File: src/rtl/exec_sequencer_pkg.sv
// -----------------------------------------------------------------------------
// exec_sequencer_pkg
//
// Shared definitions for the instruction sequencer and its sub-module.
//   - Default datapath widths (register width, register address width,
//     opcode width) and the width of the one-hot unit-enable bus.
//   - Opcode constants OP_NOP .. OP_NOT. The value of each opcode is also the
//     bit index of its function-unit enable.
//   - Sequencer state encoding S_IDLE / S_READ / S_EXEC / S_WRITE.
//   - op_is_write(): tells whether an opcode produces a register write-back.
// -----------------------------------------------------------------------------
package exec_sequencer_pkg;

    localparam int DEF_DATA_W = 4;
    localparam int DEF_ADDR_W = 2;
    localparam int DEF_OP_W   = 3;
    localparam int UNIT_W     = 8;

    localparam logic [DEF_OP_W-1:0] OP_NOP  = 3'd0;
    localparam logic [DEF_OP_W-1:0] OP_COPY = 3'd1;
    localparam logic [DEF_OP_W-1:0] OP_ADD  = 3'd2;
    localparam logic [DEF_OP_W-1:0] OP_SUB  = 3'd3;
    localparam logic [DEF_OP_W-1:0] OP_AND  = 3'd4;
    localparam logic [DEF_OP_W-1:0] OP_OR   = 3'd5;
    localparam logic [DEF_OP_W-1:0] OP_XOR  = 3'd6;
    localparam logic [DEF_OP_W-1:0] OP_NOT  = 3'd7;

    typedef enum logic [1:0] {
        S_IDLE  = 2'd0,
        S_READ  = 2'd1,
        S_EXEC  = 2'd2,
        S_WRITE = 2'd3
    } state_e;

    // NOP is the only opcode that retires without touching the register file.
    function automatic logic op_is_write(input logic [DEF_OP_W-1:0] op);
        return (op != OP_NOP);
    endfunction

endpackage

File: src/rtl/exec_sequencer_op_decoder.sv
// -----------------------------------------------------------------------------
// op_decoder
//
// Turns an opcode into the one-hot function-unit enable vector. Bit index of
// the enable equals the opcode value. NOP (opcode 0) has no unit, so bit 0 is
// never set. The whole vector is forced to zero while en is low, so the
// sequencer can gate unit activity to a single cycle.
//
// Ports:
//   en       in   1        decoder enable (high only during EXEC)
//   op       in   OP_W     opcode to decode
//   unit_en  out  UNIT_W   one-hot unit enable, all-zero for NOP or en=0
// -----------------------------------------------------------------------------
module op_decoder
    import exec_sequencer_pkg::*;
#(
    parameter int OP_W = DEF_OP_W
) (
    input  logic            en,
    input  logic [OP_W-1:0] op,
    output logic [UNIT_W-1:0] unit_en
);

    // NOP has no function unit behind it.
    assign unit_en[0] = 1'b0;

    generate
        for (genvar gi = 1; gi < UNIT_W; gi++) begin : g_dec
            assign unit_en[gi] = en && (op == OP_W'(gi));
        end
    endgenerate

endmodule

File: src/rtl/exec_sequencer.sv
// -----------------------------------------------------------------------------
// exec_sequencer
//
// Four-cycle instruction sequencer for the register-file / function-unit
// datapath. One instruction is accepted per visit to IDLE; it then walks
// READ -> EXEC -> WRITE and returns to IDLE.
//
//   cycle 0  accept edge (instr_valid & instr_ready in IDLE)
//   cycle 1  READ : register file addressed with src1/src2, operands latched
//   cycle 2  EXEC : one unit enabled, its result latched
//   cycle 3  WRITE: rf_we (unless NOP), done pulse, retire counter bumps
//   cycle 4  IDLE : instr_ready high again
//
// Configuration macro: EXEC_COUNT_EN
//   defined   -> instr_count counts retired instructions (NOP included),
//                wrapping 255 -> 0
//   undefined -> no counter; instr_count is tied to zero
//
// Ports:
//   clk, rst                   clock, synchronous active-high reset
//   instr_valid / instr_ready  instruction handshake (ready only in IDLE)
//   instr_op/dst/src1/src2     instruction fields, sampled on accept
//   rf_raddr1/2, rf_rdata1/2   register-file read port (combinational read)
//   unit_en                    one-hot function-unit enable, index = opcode
//   unit_rd1/2                 latched operands shared by all units
//   unit_result                result of the enabled unit (combinational)
//   rf_we, rf_waddr, rf_wdata  register-file write port
//   done                       one-cycle pulse per retired instruction
//   instr_count                retired-instruction counter
// -----------------------------------------------------------------------------
module exec_sequencer
    import exec_sequencer_pkg::*;
#(
    parameter int DATA_W = DEF_DATA_W,
    parameter int ADDR_W = DEF_ADDR_W,
    parameter int OP_W   = DEF_OP_W
) (
    input  logic              clk,
    input  logic              rst,

    input  logic              instr_valid,
    output logic              instr_ready,
    input  logic [OP_W-1:0]   instr_op,
    input  logic [ADDR_W-1:0] instr_dst,
    input  logic [ADDR_W-1:0] instr_src1,
    input  logic [ADDR_W-1:0] instr_src2,

    output logic [ADDR_W-1:0] rf_raddr1,
    output logic [ADDR_W-1:0] rf_raddr2,
    input  logic [DATA_W-1:0] rf_rdata1,
    input  logic [DATA_W-1:0] rf_rdata2,

    output logic [UNIT_W-1:0] unit_en,
    output logic [DATA_W-1:0] unit_rd1,
    output logic [DATA_W-1:0] unit_rd2,
    input  logic [DATA_W-1:0] unit_result,

    output logic              rf_we,
    output logic [ADDR_W-1:0] rf_waddr,
    output logic [DATA_W-1:0] rf_wdata,
    output logic              done,
    output logic [7:0]        instr_count
);

    // -------------------------------------------------------------------------
    // State machine
    // -------------------------------------------------------------------------
    state_e state_q, state_d;
    logic   accept;

    assign accept = (state_q == S_IDLE) && instr_valid;

    always_ff @(posedge clk) begin
        if (rst) begin
            state_q <= S_IDLE;
        end else begin
            state_q <= state_d;
        end
    end

    // Fixed walk through the four states; instr_valid only matters in IDLE,
    // so offers made while busy are simply dropped.
    always_comb begin
        state_d = state_q;
        case (state_q)
            S_IDLE:  if (instr_valid) state_d = S_READ;
            S_READ:  state_d = S_EXEC;
            S_EXEC:  state_d = S_WRITE;
            S_WRITE: state_d = S_IDLE;
            default: state_d = S_IDLE;
        endcase
    end

    // -------------------------------------------------------------------------
    // Instruction latch
    // -------------------------------------------------------------------------
    logic [OP_W-1:0]   op_q,   op_d;
    logic [ADDR_W-1:0] dst_q,  dst_d;
    logic [ADDR_W-1:0] src1_q, src1_d;
    logic [ADDR_W-1:0] src2_q, src2_d;

    always_comb begin
        op_d   = op_q;
        dst_d  = dst_q;
        src1_d = src1_q;
        src2_d = src2_q;
        if (accept) begin
            op_d   = instr_op;
            dst_d  = instr_dst;
            src1_d = instr_src1;
            src2_d = instr_src2;
        end
    end

    always_ff @(posedge clk) begin
        if (rst) begin
            op_q   <= '0;
            dst_q  <= '0;
            src1_q <= '0;
            src2_q <= '0;
        end else begin
            op_q   <= op_d;
            dst_q  <= dst_d;
            src1_q <= src1_d;
            src2_q <= src2_d;
        end
    end

    // -------------------------------------------------------------------------
    // Operand and result registers
    // -------------------------------------------------------------------------
    logic [DATA_W-1:0] rd1_q,    rd1_d;
    logic [DATA_W-1:0] rd2_q,    rd2_d;
    logic [DATA_W-1:0] result_q, result_d;

    // Operands are captured in READ before anything is written back, so an
    // instruction whose destination equals one of its sources still sees the
    // old register value.
    always_comb begin
        rd1_d    = rd1_q;
        rd2_d    = rd2_q;
        result_d = result_q;
        if (state_q == S_READ) begin
            rd1_d = rf_rdata1;
            rd2_d = rf_rdata2;
        end
        if (state_q == S_EXEC) begin
            result_d = unit_result;
        end
    end

    always_ff @(posedge clk) begin
        if (rst) begin
            rd1_q    <= '0;
            rd2_q    <= '0;
            result_q <= '0;
        end else begin
            rd1_q    <= rd1_d;
            rd2_q    <= rd2_d;
            result_q <= result_d;
        end
    end

    // -------------------------------------------------------------------------
    // Unit enable decode
    // -------------------------------------------------------------------------
    op_decoder #(
        .OP_W (OP_W)
    ) u_op_decoder (
        .en      (state_q == S_EXEC),
        .op      (op_q),
        .unit_en (unit_en)
    );

    // -------------------------------------------------------------------------
    // Outputs
    // -------------------------------------------------------------------------
    assign instr_ready = (state_q == S_IDLE);

    // Read addresses come straight from the latch: they show the new sources
    // in READ and hold between instructions.
    assign rf_raddr1 = src1_q;
    assign rf_raddr2 = src2_q;

    assign unit_rd1 = rd1_q;
    assign unit_rd2 = rd2_q;

    assign done     = (state_q == S_WRITE);
    assign rf_we    = (state_q == S_WRITE) && op_is_write(op_q);
    assign rf_waddr = dst_q;
    assign rf_wdata = result_q;

    // -------------------------------------------------------------------------
    // Retired-instruction counter
    // -------------------------------------------------------------------------
`ifdef EXEC_COUNT_EN
    logic [7:0] count_q, count_d;

    // Bumped on the WRITE cycle only, so an instruction aborted by reset
    // before WRITE never counts. Natural 8-bit wrap 255 -> 0.
    always_comb begin
        count_d = count_q;
        if (state_q == S_WRITE) begin
            count_d = count_q + 8'd1;
        end
    end

    always_ff @(posedge clk) begin
        if (rst) begin
            count_q <= '0;
        end else begin
            count_q <= count_d;
        end
    end

    assign instr_count = count_q;
`else
    assign instr_count = '0;
`endif

endmodule
File: config.mk
export PLATFORM = asap7
export DESIGN_NAME = exec_sequencer
export DESIGN_NICKNAME = d
export VERILOG_FILES = /design/src/rtl/exec_sequencer_pkg.sv /design/src/rtl/exec_sequencer_op_decoder.sv /design/src/rtl/exec_sequencer.sv
export SDC_FILE = /design/constraint.sdc
export NUM_CORES = 1
export LEC_CHECK = 0
export ABC_CLOCK_PERIOD_IN_PS = 140
export BUFFER_PORTS_ARGS = -buffer_cell BUFx2_ASAP7_75t_R
export CAP_MARGIN = 10
export CORE_MARGIN = 1
export CORE_UTILIZATION = 42
export CORNER = BC
export CTS_CLUSTER_SIZE = 10
export DETAILED_ROUTE_END_ITERATION = 16
export GPL_ROUTABILITY_DRIVEN = 0
export PLACE_DENSITY_LB_ADDON = 0.08
export SLEW_MARGIN = 25
export SYNTH_ARGS = -nofsm -noshare
export SYNTH_HDL_FRONTEND = slang
export SYNTH_HIERARCHICAL = 1
export SYNTH_MINIMUM_KEEP_SIZE = 0
export SYNTH_SLANG_ARGS = --single-unit
File: constraint.sdc
# times in ps, capacitances in fF
create_clock -name clk -period 140 [get_ports clk]
set_input_delay 7 -clock clk [delete_from_list [all_inputs] [get_ports clk]]
set_output_delay 7 -clock clk [all_outputs]
set_load 0.5 [all_outputs]
==> flow_summary.toml, run 1 <==
[outcome]
status = "finished, violations left"
violations = "setup timing"

[sta]
timing.final.crit_period_ps = 159
timing.max_slew.rel_slack = 0.718
fin_crit_sh = 1.13
worst_path_setup_slack_after_routing_ps = -18.5
report.final.slew_viol_count = 0
report.final.hold_viol_count = 0
totalNegativeSetupSlack_ps = -271
rsz_0062_raised_after_global_routing = "yes"
clock-skew-final_ps = 2.15
achievable-frequency_ghz = 6.31
finalSetupViolations = 19
max_slew.worst_pin.slew_ps = 90.3
final.hold.worst_slack_ps = 0.504

[synth]
ys_seq_area_frac = 0.436
synth_top_area_share = 0.436
synth_top_cell_by_area = "DFFHQNx1"
postSynthRegisterBits = 23
post_synth_num_cell_types = 16
synthesis.area_per_instance_um2 = 0.123
synth_async_sr_flop_share = 0
synth_top_cells_by_count = "INVx1 (24), DFFHQNx1 (23), OA211x2 (22), OR3x1 (13), BUFx2 (12)"
synth_top_cells_by_area = "DFFHQNx1 (44%), OA211x2 (17%), OR3x1 (7.4%), INVx1 (6.8%), BUFx2 (5.7%)"
mappedNetlistArea_um2 = 15.4
ys_dominant_reg_cell = "DFFHQNx1"
syn-instance-count = 125
synth.most_common_cell = "INVx1"
synthesis.yosys.warnings = 33

[route]
via_per_inst = 5.42
detail_route.wl_per_cell_um = 1.34
drc = 0
postRouteWirelength_um = 335
wirelength_m2_um = 126
dr_wl_m4_um = 24
dr.first_iter.drc_count = 14
routed-wl-m3_um = 156
vias = 1354
dr.pass1.iters = 2
detail-route-antenna-nets = 0

[grt]
globalRoute.totalOverflow = 0
grt_pass1_wl_um = 545
grt_use_total = 0.0637
grt_start_max_net_pins = 24
first_global_vias = 1375

[setup_path]
worstSetupStartpointType = "register"
critical_path.max_stage_delay_ps = 50
cp_data_required_time_ps = 133
critical_path.endpoint_type = "primary output"
cp_slowest_cell = "DFFHQNx2"
critical_path.cell_chain = "INVx2 > AND2x4 > AND4x2 > BUFx3"
timing.critical_path.arrival_ps = 152
critPathKind = "register to primary output"
cp_max_fo = 8

[placed_design]
detailed_place.area_um2 = 19.9
portBuffers = 51
dp_hpwl_um = 236
pre_cts_ws_ps = 2.60
cell_count_after_placement = 217

[final_layout]
post_route_cells_drive_above_1_share = 0.631
fin_cells = 250
area_growth_syn_to_layout_pct = 52.6
final.fill_count = 208
fin_area_um2 = 23.5
nNetsFinal = 231
diodes = 0

[power]
net_switching_uw = 161
power.share.switching = 0.274
internal-power_uw = 426
seq_power_share = 0.494
power_density_nw_per_um2 = 25000
share_comb_of_total_power = 0.314
leakage_uw = 0.0160
irDropWorstVdd_v = 0.00748
clock_power_share = 0.192

[floorplanning]
initial_util = 0.432
coreArea_um2 = 35.6
std_cell_rows = 22
top_level_ports = 61
die_width_um = 8.05
die_height_um = 8.05
die-area_um2 = 64.9

[cts]
clock_transition_at_path_regs_ps = 28
cts_buffer_depth = 2
clock_sinks = 23
clk_latency_ps = 35
total_cts_buffers = 3
clock_tree_from_tritoncts = "built"
htree_num_levels = 1
clk_root_buffer_cell = "BUFx2"

[hold_path]
hold_path.class = "input pin to register"

[run]
maxCapViolCount = 0
[cell usage in the layout, fill, tap and decap left out, types with 2 or more instances in the layout]
master    instances
OA211x2          22
DFFHQNx2          2
AND4x2            7
AND2x4            4
DFFHQNx1         21
BUFx3            21
OR3x1            13
BUFx2            58
TIELOx1           9
INVx1            24
INVx2             3
BUFx6f            7
NAND2x1           8
[worst paths after layout]
check / from / endpoint / slack (ps) / depth (start not counted)
max: state_q[1] / unit_en[7] / -19 / 4
min reg2reg: unit_rd2[1] / unit_rd2[1] / 52 / 2
min: instr_src1[0] / rf_raddr1[0] / 0.5 / 3
max reg2reg: state_q[1] / rf_raddr2[1] / -12 / 7
[final cells by class]
type	count	area [µm²]	share of cell area
inverter	28	1.30	0.0552
clock buffer	4	0.292	0.0124
multi-input combinational	59	6.58	0.280
sequential	23	6.74	0.287
tie	9	0.394	0.0168
timing repair buffer	83	6.91	0.294
tap	44	1.28	0.0546
[cells by family after synthesis]
family                 count (synthesis)  share of synthesized area
other                                  2                    0.00568
DFF                                   23                      0.436
buffers and inverters                 42                      0.160
and+or+nand+nor                       35                      0.225
AOI/OAI and AO/OA                     23                      0.173
[registers in the layout, indices dropped and copies added, names as in the netlist]
name       flops
rf_wdata       4
unit_rd1       4
rf_raddr2      2
op_q           3
rf_raddr1      2
state_q        2
rf_waddr       2
unit_rd2       4
[per-layer routing]
metal  vias up  GRT usage  share of wire
M6           0          0              0
M5           0     0.0357          0.084
M1         558          -              -
M2         675      0.122           0.38
M3          79      0.128           0.47
M4          42     0.0271          0.072
M7           -          0              0
[per-stage QoR]
step / utilization / total power, µW
after CTS: 0.645 / 580
final: 0.660 / 587
after global routing: 0.660 / 605
after global placement: 0.559 / 434
after floorplan: - / 397
after detailed placement: 0.559 / 435
[power by group through the flow]
stage | registers [µW] | clock network, µW | logic (µW)
detailed placement | 303 | 0 | 133
global route | 291 | 120 | 194
global placement | 303 | 0 | 131
finish | 290 | 113 | 185
floorplan | 300 | 0 | 96.3
CTS | 290 | 114 | 176
[timing repair]
item,4_1_cts,5_1_grt
setup buffers,14,1
setup endpoints to repair,10,20
gates cloned,0,3
pin swaps,7,4
resized for setup,23,2
endpoints found under the hold margin,10,1
hold buffers,10,1
[worst max-delay path: cells and delay by family, from the launching register on]
family	cells	cell delay, ps
flip-flops	1	50
buffers and inverters	2	22
AND/OR/NAND/NOR	2	44
(Power assumes the default switching activity.)
==> inputs of run 2 (changes only) <==
- HOLD_SLACK_MARGIN: unset -> 10.0
- SETUP_SLACK_MARGIN: unset -> 30.0
==> run 2 against run 1 <==
  * The flow still finishes with violations (setup timing)
  * Critical path type unchanged
  * Clock skew up 0.071 ps
  * Sequential power about the same
  * Die area unchanged
  * First-iteration DRC count up 93%
  * Combinational power about the same
==> flow_summary.toml, run 2 (synthesized netlist as in run 1, its figures left out) <==
[cts]
clock_transition_at_path_regs_ps = 28
clk_root_buffer_cell = "BUFx2"
cts_buffer_depth = 2
clock_sinks = 23
htree_num_levels = 1
clk_latency_ps = 35
clock_tree_from_tritoncts = "built"
total_cts_buffers = 3

[sta]
timing.max_slew.rel_slack = 0.728
report.final.slew_viol_count = 0
max_slew.worst_pin.slew_ps = 87.1
fin_crit_sh = 1.13
finalSetupViolations = 10
timing.final.crit_period_ps = 159
worst_path_setup_slack_after_routing_ps = -18.7
rsz_0062_raised_after_global_routing = "yes"
achievable-frequency_ghz = 6.30
clock-skew-final_ps = 2.23
report.final.hold_viol_count = 0

[placed_design]
dp_hpwl_um = 251
portBuffers = 51
cell_count_after_placement = 220
detailed_place.area_um2 = 20.3
pre_cts_ws_ps = 3.07

[route]
via_per_inst = 5.33
detail_route.wl_per_cell_um = 1.27
drc = 0
vias = 1424
detail-route-antenna-nets = 0
dr.pass1.iters = 2
dr.first_iter.drc_count = 27
postRouteWirelength_um = 340

[run]
maxCapViolCount = 0

[floorplanning]
die_height_um = 8.05
die_width_um = 8.05
coreArea_um2 = 35.6
die-area_um2 = 64.9
top_level_ports = 61
initial_util = 0.432
std_cell_rows = 22

[final_layout]
diodes = 0
fin_cells = 267
post_route_cells_drive_above_1_share = 0.655
fin_area_um2 = 24.3
mostFrequentLayoutCells = "BUFx2 (74), BUFx3 (26), INVx1 (23), OA211x2 (22), DFFHQNx1 (21)"
area_growth_syn_to_layout_pct = 58.1
nNetsFinal = 248
mostFrequentLayoutCell = "BUFx2"

[setup_path]
critPathKind = "register to primary output"
timing.reg2reg.worst_path_depth = 5
timing.critical_path.arrival_ps = 152
cp_max_fo = 8
critical_path.endpoint_type = "primary output"
cp_data_required_time_ps = 133
worstSetupStartpointType = "register"

[grt]
grt_pass1_wl_um = 557
grt_start_max_net_pins = 24
grt_use_total = 0.0660
first_global_vias = 1417
globalRoute.totalOverflow = 0

[power]
seq_power_share = 0.493
design_power_total_uw = 589
clock_power_share = 0.192
leakage_uw = 0.0159
power_density_nw_per_um2 = 24200
net_switching_uw = 160
internal-power_uw = 429
share_comb_of_total_power = 0.316
irDropWorstVdd_v = 0.00681
power.share.switching = 0.272

[outcome]
status = "finished, violations left"
violations = "setup timing"

[hold_path]
min_path_cells = 4
hold_path.class = "input pin to register"
==> run 2: cell count changes in the layout (fill, tap and decap cells not counted), moves of 2 or more <==
cell / before / now
AND2x4: 4 / 2
BUFx3: 21 / 26
BUFx6f: 7 / 4
BUFx2: 58 / 74
==> run 2: worst paths after layout <==
kind                       end  slack (ps)           from
setup / recovery    unit_en[7]         -19     state_q[0]
hold / removal    rf_raddr1[1]          12  instr_src1[1]
setup reg to reg  rf_raddr2[1]           8     state_q[0]
hold reg to reg    unit_rd2[1]          52    unit_rd2[1]
==> run 2: area by class of cell <==
cell class / count / area (µm²)
clock buffers: 4 / 0.292
fillers: 216 / 11.3
inverters: 28 / 1.31
multi-input cells: 58 / 6.25
flip-flops and latches: 23 / 6.74
well taps: 44 / 1.28
tie cells: 9 / 0.394
repair buffers: 101 / 8.08
==> run 2: layer usage <==
metal | wire length, µm | vias up | track usage
M1 | - | 590 | -
M2 | 124 | 709 | 0.122
M3 | 164 | 85 | 0.136
M4 | 24 | 40 | 0.0245
M5 | 27 | 0 | 0.0416
M6 | 0 | 0 | 0
M7 | 0 | - | 0
==> run 2: through the flow <==
step,hold slack [ps],setup TNS (ps),utilization
after CTS,11.7,-162,0.674
after detailed placement,29.2,0,0.571
after global placement,29.2,0,0.571
after global routing,11.0,-193,0.684
after floorplan,17.7,0,-
final,12.2,-153,0.684
==> run 2: worst max-delay path: stages (launching register included) <==
cell and delay, ps:
DFFHQNx2 47, BUFx6f 14, AND2x4 16, AND4x2 26, BUFx3 12
==> run 2: what timing repair did <==
action | CTS | global route
setup buffers | 8 | 3
pin swaps | 3 | 0
resized for setup | 15 | 6
hold buffers | 32 | 0
setup endpoints to repair | 33 | 39
hold endpoints to repair | 22 | 0
==> run 2: power groups by stage <==
stage          logic (µW)  registers [µW]  clock network [µW]
3_5_place_dp          141             303                   0
2_1_floorplan        97.2             300                   0
4_1_cts               179             291                 115
6_report              186             290                 113
3_3_place_gp          139             303                   0
5_1_grt               195             291                 121
==> inputs of run 3 (changes only) <==
- ABC_AREA: unset -> 1
- CORE_UTILIZATION: 42 -> 44
==> run 3 against run 2 <==
  * The run still ends with setup timing unresolved
  * Clock skew down 0.62 ps
  * Highest routed layer unchanged
  * Clock-buffer cell count unchanged
  * Clock power up 39%
  * Global-route usage up 1.1 points
  * Sequential cell count unchanged
  * Largest cell class unchanged
==> flow_summary.toml, run 3 <==
[outcome]
status = "finished, violations left"
violations = "setup timing"

[floorplanning]
die-area_um2 = 70.5
die_height_um = 8.39
std_cell_rows = 23
initial_util = 0.459
coreArea_um2 = 39.2
die_width_um = 8.39
top_level_ports = 61

[final_layout]
area_growth_syn_to_layout_pct = 82.0
nNetsFinal = 322
post_route_cells_drive_above_1_share = 0.670
fin_area_um2 = 32.7
mostFrequentLayoutCell = "BUFx2"
mostFrequentLayoutCells = "BUFx2 (107), BUFx3 (41), OAI21x1 (22), DFFHQNx1 (22)"
diodes = 0

[grt]
first_global_vias = 1754
grt_use_total = 0.0767
grt_start_max_net_pins = 14
globalRoute.totalOverflow = 0
grt_pass1_wl_um = 691

[sta]
rsz_0062_raised_after_global_routing = "yes"
fin_crit_sh = 1.13
clock-skew-final_ps = 1.61
worst_path_setup_slack_after_routing_ps = -18.0
finalSetupViolations = 26
report.final.hold_viol_count = 0
max_slew.worst_pin.slew_ps = 46.1
timing.max_slew.rel_slack = 0.856
report.final.slew_viol_count = 0
timing.final.crit_period_ps = 158
achievable-frequency_ghz = 6.33

[route]
dr.pass1.iters = 2
drc = 0
dr.first_iter.drc_count = 11
via_per_inst = 4.94
detail_route.wl_per_cell_um = 1.24
postRouteWirelength_um = 427
vias = 1693
detail-route-antenna-nets = 0

[placed_design]
portBuffers = 51
detailed_place.area_um2 = 22.7
dp_hpwl_um = 265

[setup_path]
critical_path.cell_chain = "BUFx6f > NAND2x2 > INVx3 > NAND2x2 > NOR2x1 > BUFx3"
timing.critical_path.arrival_ps = 151
worst-path-stages = 6
path_delay_family = "flip-flops"
cp_data_required_time_ps = 133
critical_path.endpoint_type = "primary output"
critPathKind = "register to primary output"
critical_path.max_stage_delay_ps = 42
cp_max_fo = 4
path_buf_inv = 3
worst_path_most_repeated_cell = "NAND2x2"
cp_slowest_cell = "DFFHQNx1"
worstSetupStartpointType = "register"
timing.reg2reg.worst_path_depth = 7

[synth]
synth_top_area_share = 0.373
synth_top_cell_by_area = "DFFHQNx1"
synth_top_cells_by_area = "DFFHQNx1 (37%), OAI21x1 (14%), NOR2x1 (12%), AOI21x1 (8.4%), INVx1 (5.8%)"
ys_seq_area_frac = 0.373
synthesis.yosys.warnings = 33
postSynthRegisterBits = 23
post_synth_num_cell_types = 22
synth_async_sr_flop_share = 0
ys_dominant_reg_cell = "DFFHQNx1"
synthesis.area_per_instance_um2 = 0.126
syn-instance-count = 143
synth_top_cells_by_count = "INVx1 (24), NOR2x1 (24), DFFHQNx1 (23), OAI21x1 (22), AOI21x1 (13)"
mappedNetlistArea_um2 = 18.0

[cts]
clock_sinks = 23
clock_tree_from_tritoncts = "built"
clock_transition_at_path_regs_ps = 31
clk_root_buffer_cell = "BUFx2"
clk_latency_ps = 35
cts_buffer_depth = 2
total_cts_buffers = 3
htree_num_levels = 1

[power]
leakage_uw = 0.0219
design_power_total_uw = 740
power_density_nw_per_um2 = 22600
irDropWorstVdd_v = 0.00885

[hold_path]
min_path_cells = 6
hold_path.class = "input pin to register"

[run]
maxCapViolCount = 0
[run 3: cell count changes in the layout (fill, tap and decap cells not counted), moves of 9 or more]
cell and change:
NOR2x2 +12, OA211x2 -21, AOI21x1 +13, BUFx3 +15
OAI21x1 +22, INVx1 -9, NOR2x1 +13, OR3x1 -13
BUFx2 +33
[run 3: worst reg2reg max path: cells and delay by family (launching register included)]
kind | cells | stage delay, ps
buf+inv | 4 | 59
flops | 1 | 43
simple gates | 3 | 40
[run 3: layout make-up]
| cell class | instances | area, µm² |
|---|---|---|
| Timing Repair Buffer | 157 | 13.3 |
| Tie cell | 9 | 0.394 |
| Fill cell | 159 | 6.49 |
| Clock buffer | 4 | 0.452 |
| Multi-Input combinational cell | 75 | 8.97 |
| Tap cell | 46 | 1.34 |
| Inverter | 29 | 1.60 |
| Sequential cell | 23 | 6.72 |
[run 3: worst paths after layout]
kind,slack [ps],startpoint,endpoint
worst max register to register,-8,state_q[0],rf_raddr1[0]
worst min register to register,38,unit_rd2[3],unit_rd2[3]
worst min-delay path,17,rf_rdata1[3],unit_rd1[3]
worst max-delay path,-18,state_q[0],unit_en[4]
[run 3: what timing repair did]
action                     in CTS  in global routing
hold endpoints to repair       23                  0
hold buffers                   69                  0
resized for setup              42                 16
setup buffers                   8                 17
setup endpoints to repair      34                 51
pin swaps                      22                  6
cloned                          3                  0
[run 3: logic make-up after synthesis]
family / synth area share
other: 0.00486
AND/OR/NAND/NOR: 0.215
AO/OA/AOI/OAI: 0.233
buffers and inverters: 0.174
flip-flops: 0.373
[run 3: layer usage]
layer  GRT usage  routed length [µm]  share of wire  up-vias
M6             0                   0              0        0
M2         0.130                 143           0.33      851
M4        0.0252                  27          0.063       40
M1             -                   -              -      721
M3         0.180                 225           0.53       81
M5        0.0359                  29          0.068        0
M7             0                   0              0        -
[run 3: power by group]
| group | total [µW] | switching [µW] | internal, µW |
|---|---|---|---|
| combinational | 291 | 132 | 159 |
| sequential | 292 | 13.4 | 278 |
| clock | 157 | 79.4 | 77.8 |
| total | 740 | 225 | 515 |
[run 3: through the flow]
step	util	cells	hold WS (ps)	TNS (ps)	setup WS [ps]
after floorplan	-	150	1.73	0	10.3
after global placement	0.580	242	16.5	0	3.12
after detailed placement	0.580	242	16.4	0	0.511
after CTS	0.781	326	16.6	-211	-18.6
after global routing	0.835	343	18.1	-365	-25.0
final	0.835	343	16.8	-231	-18.0
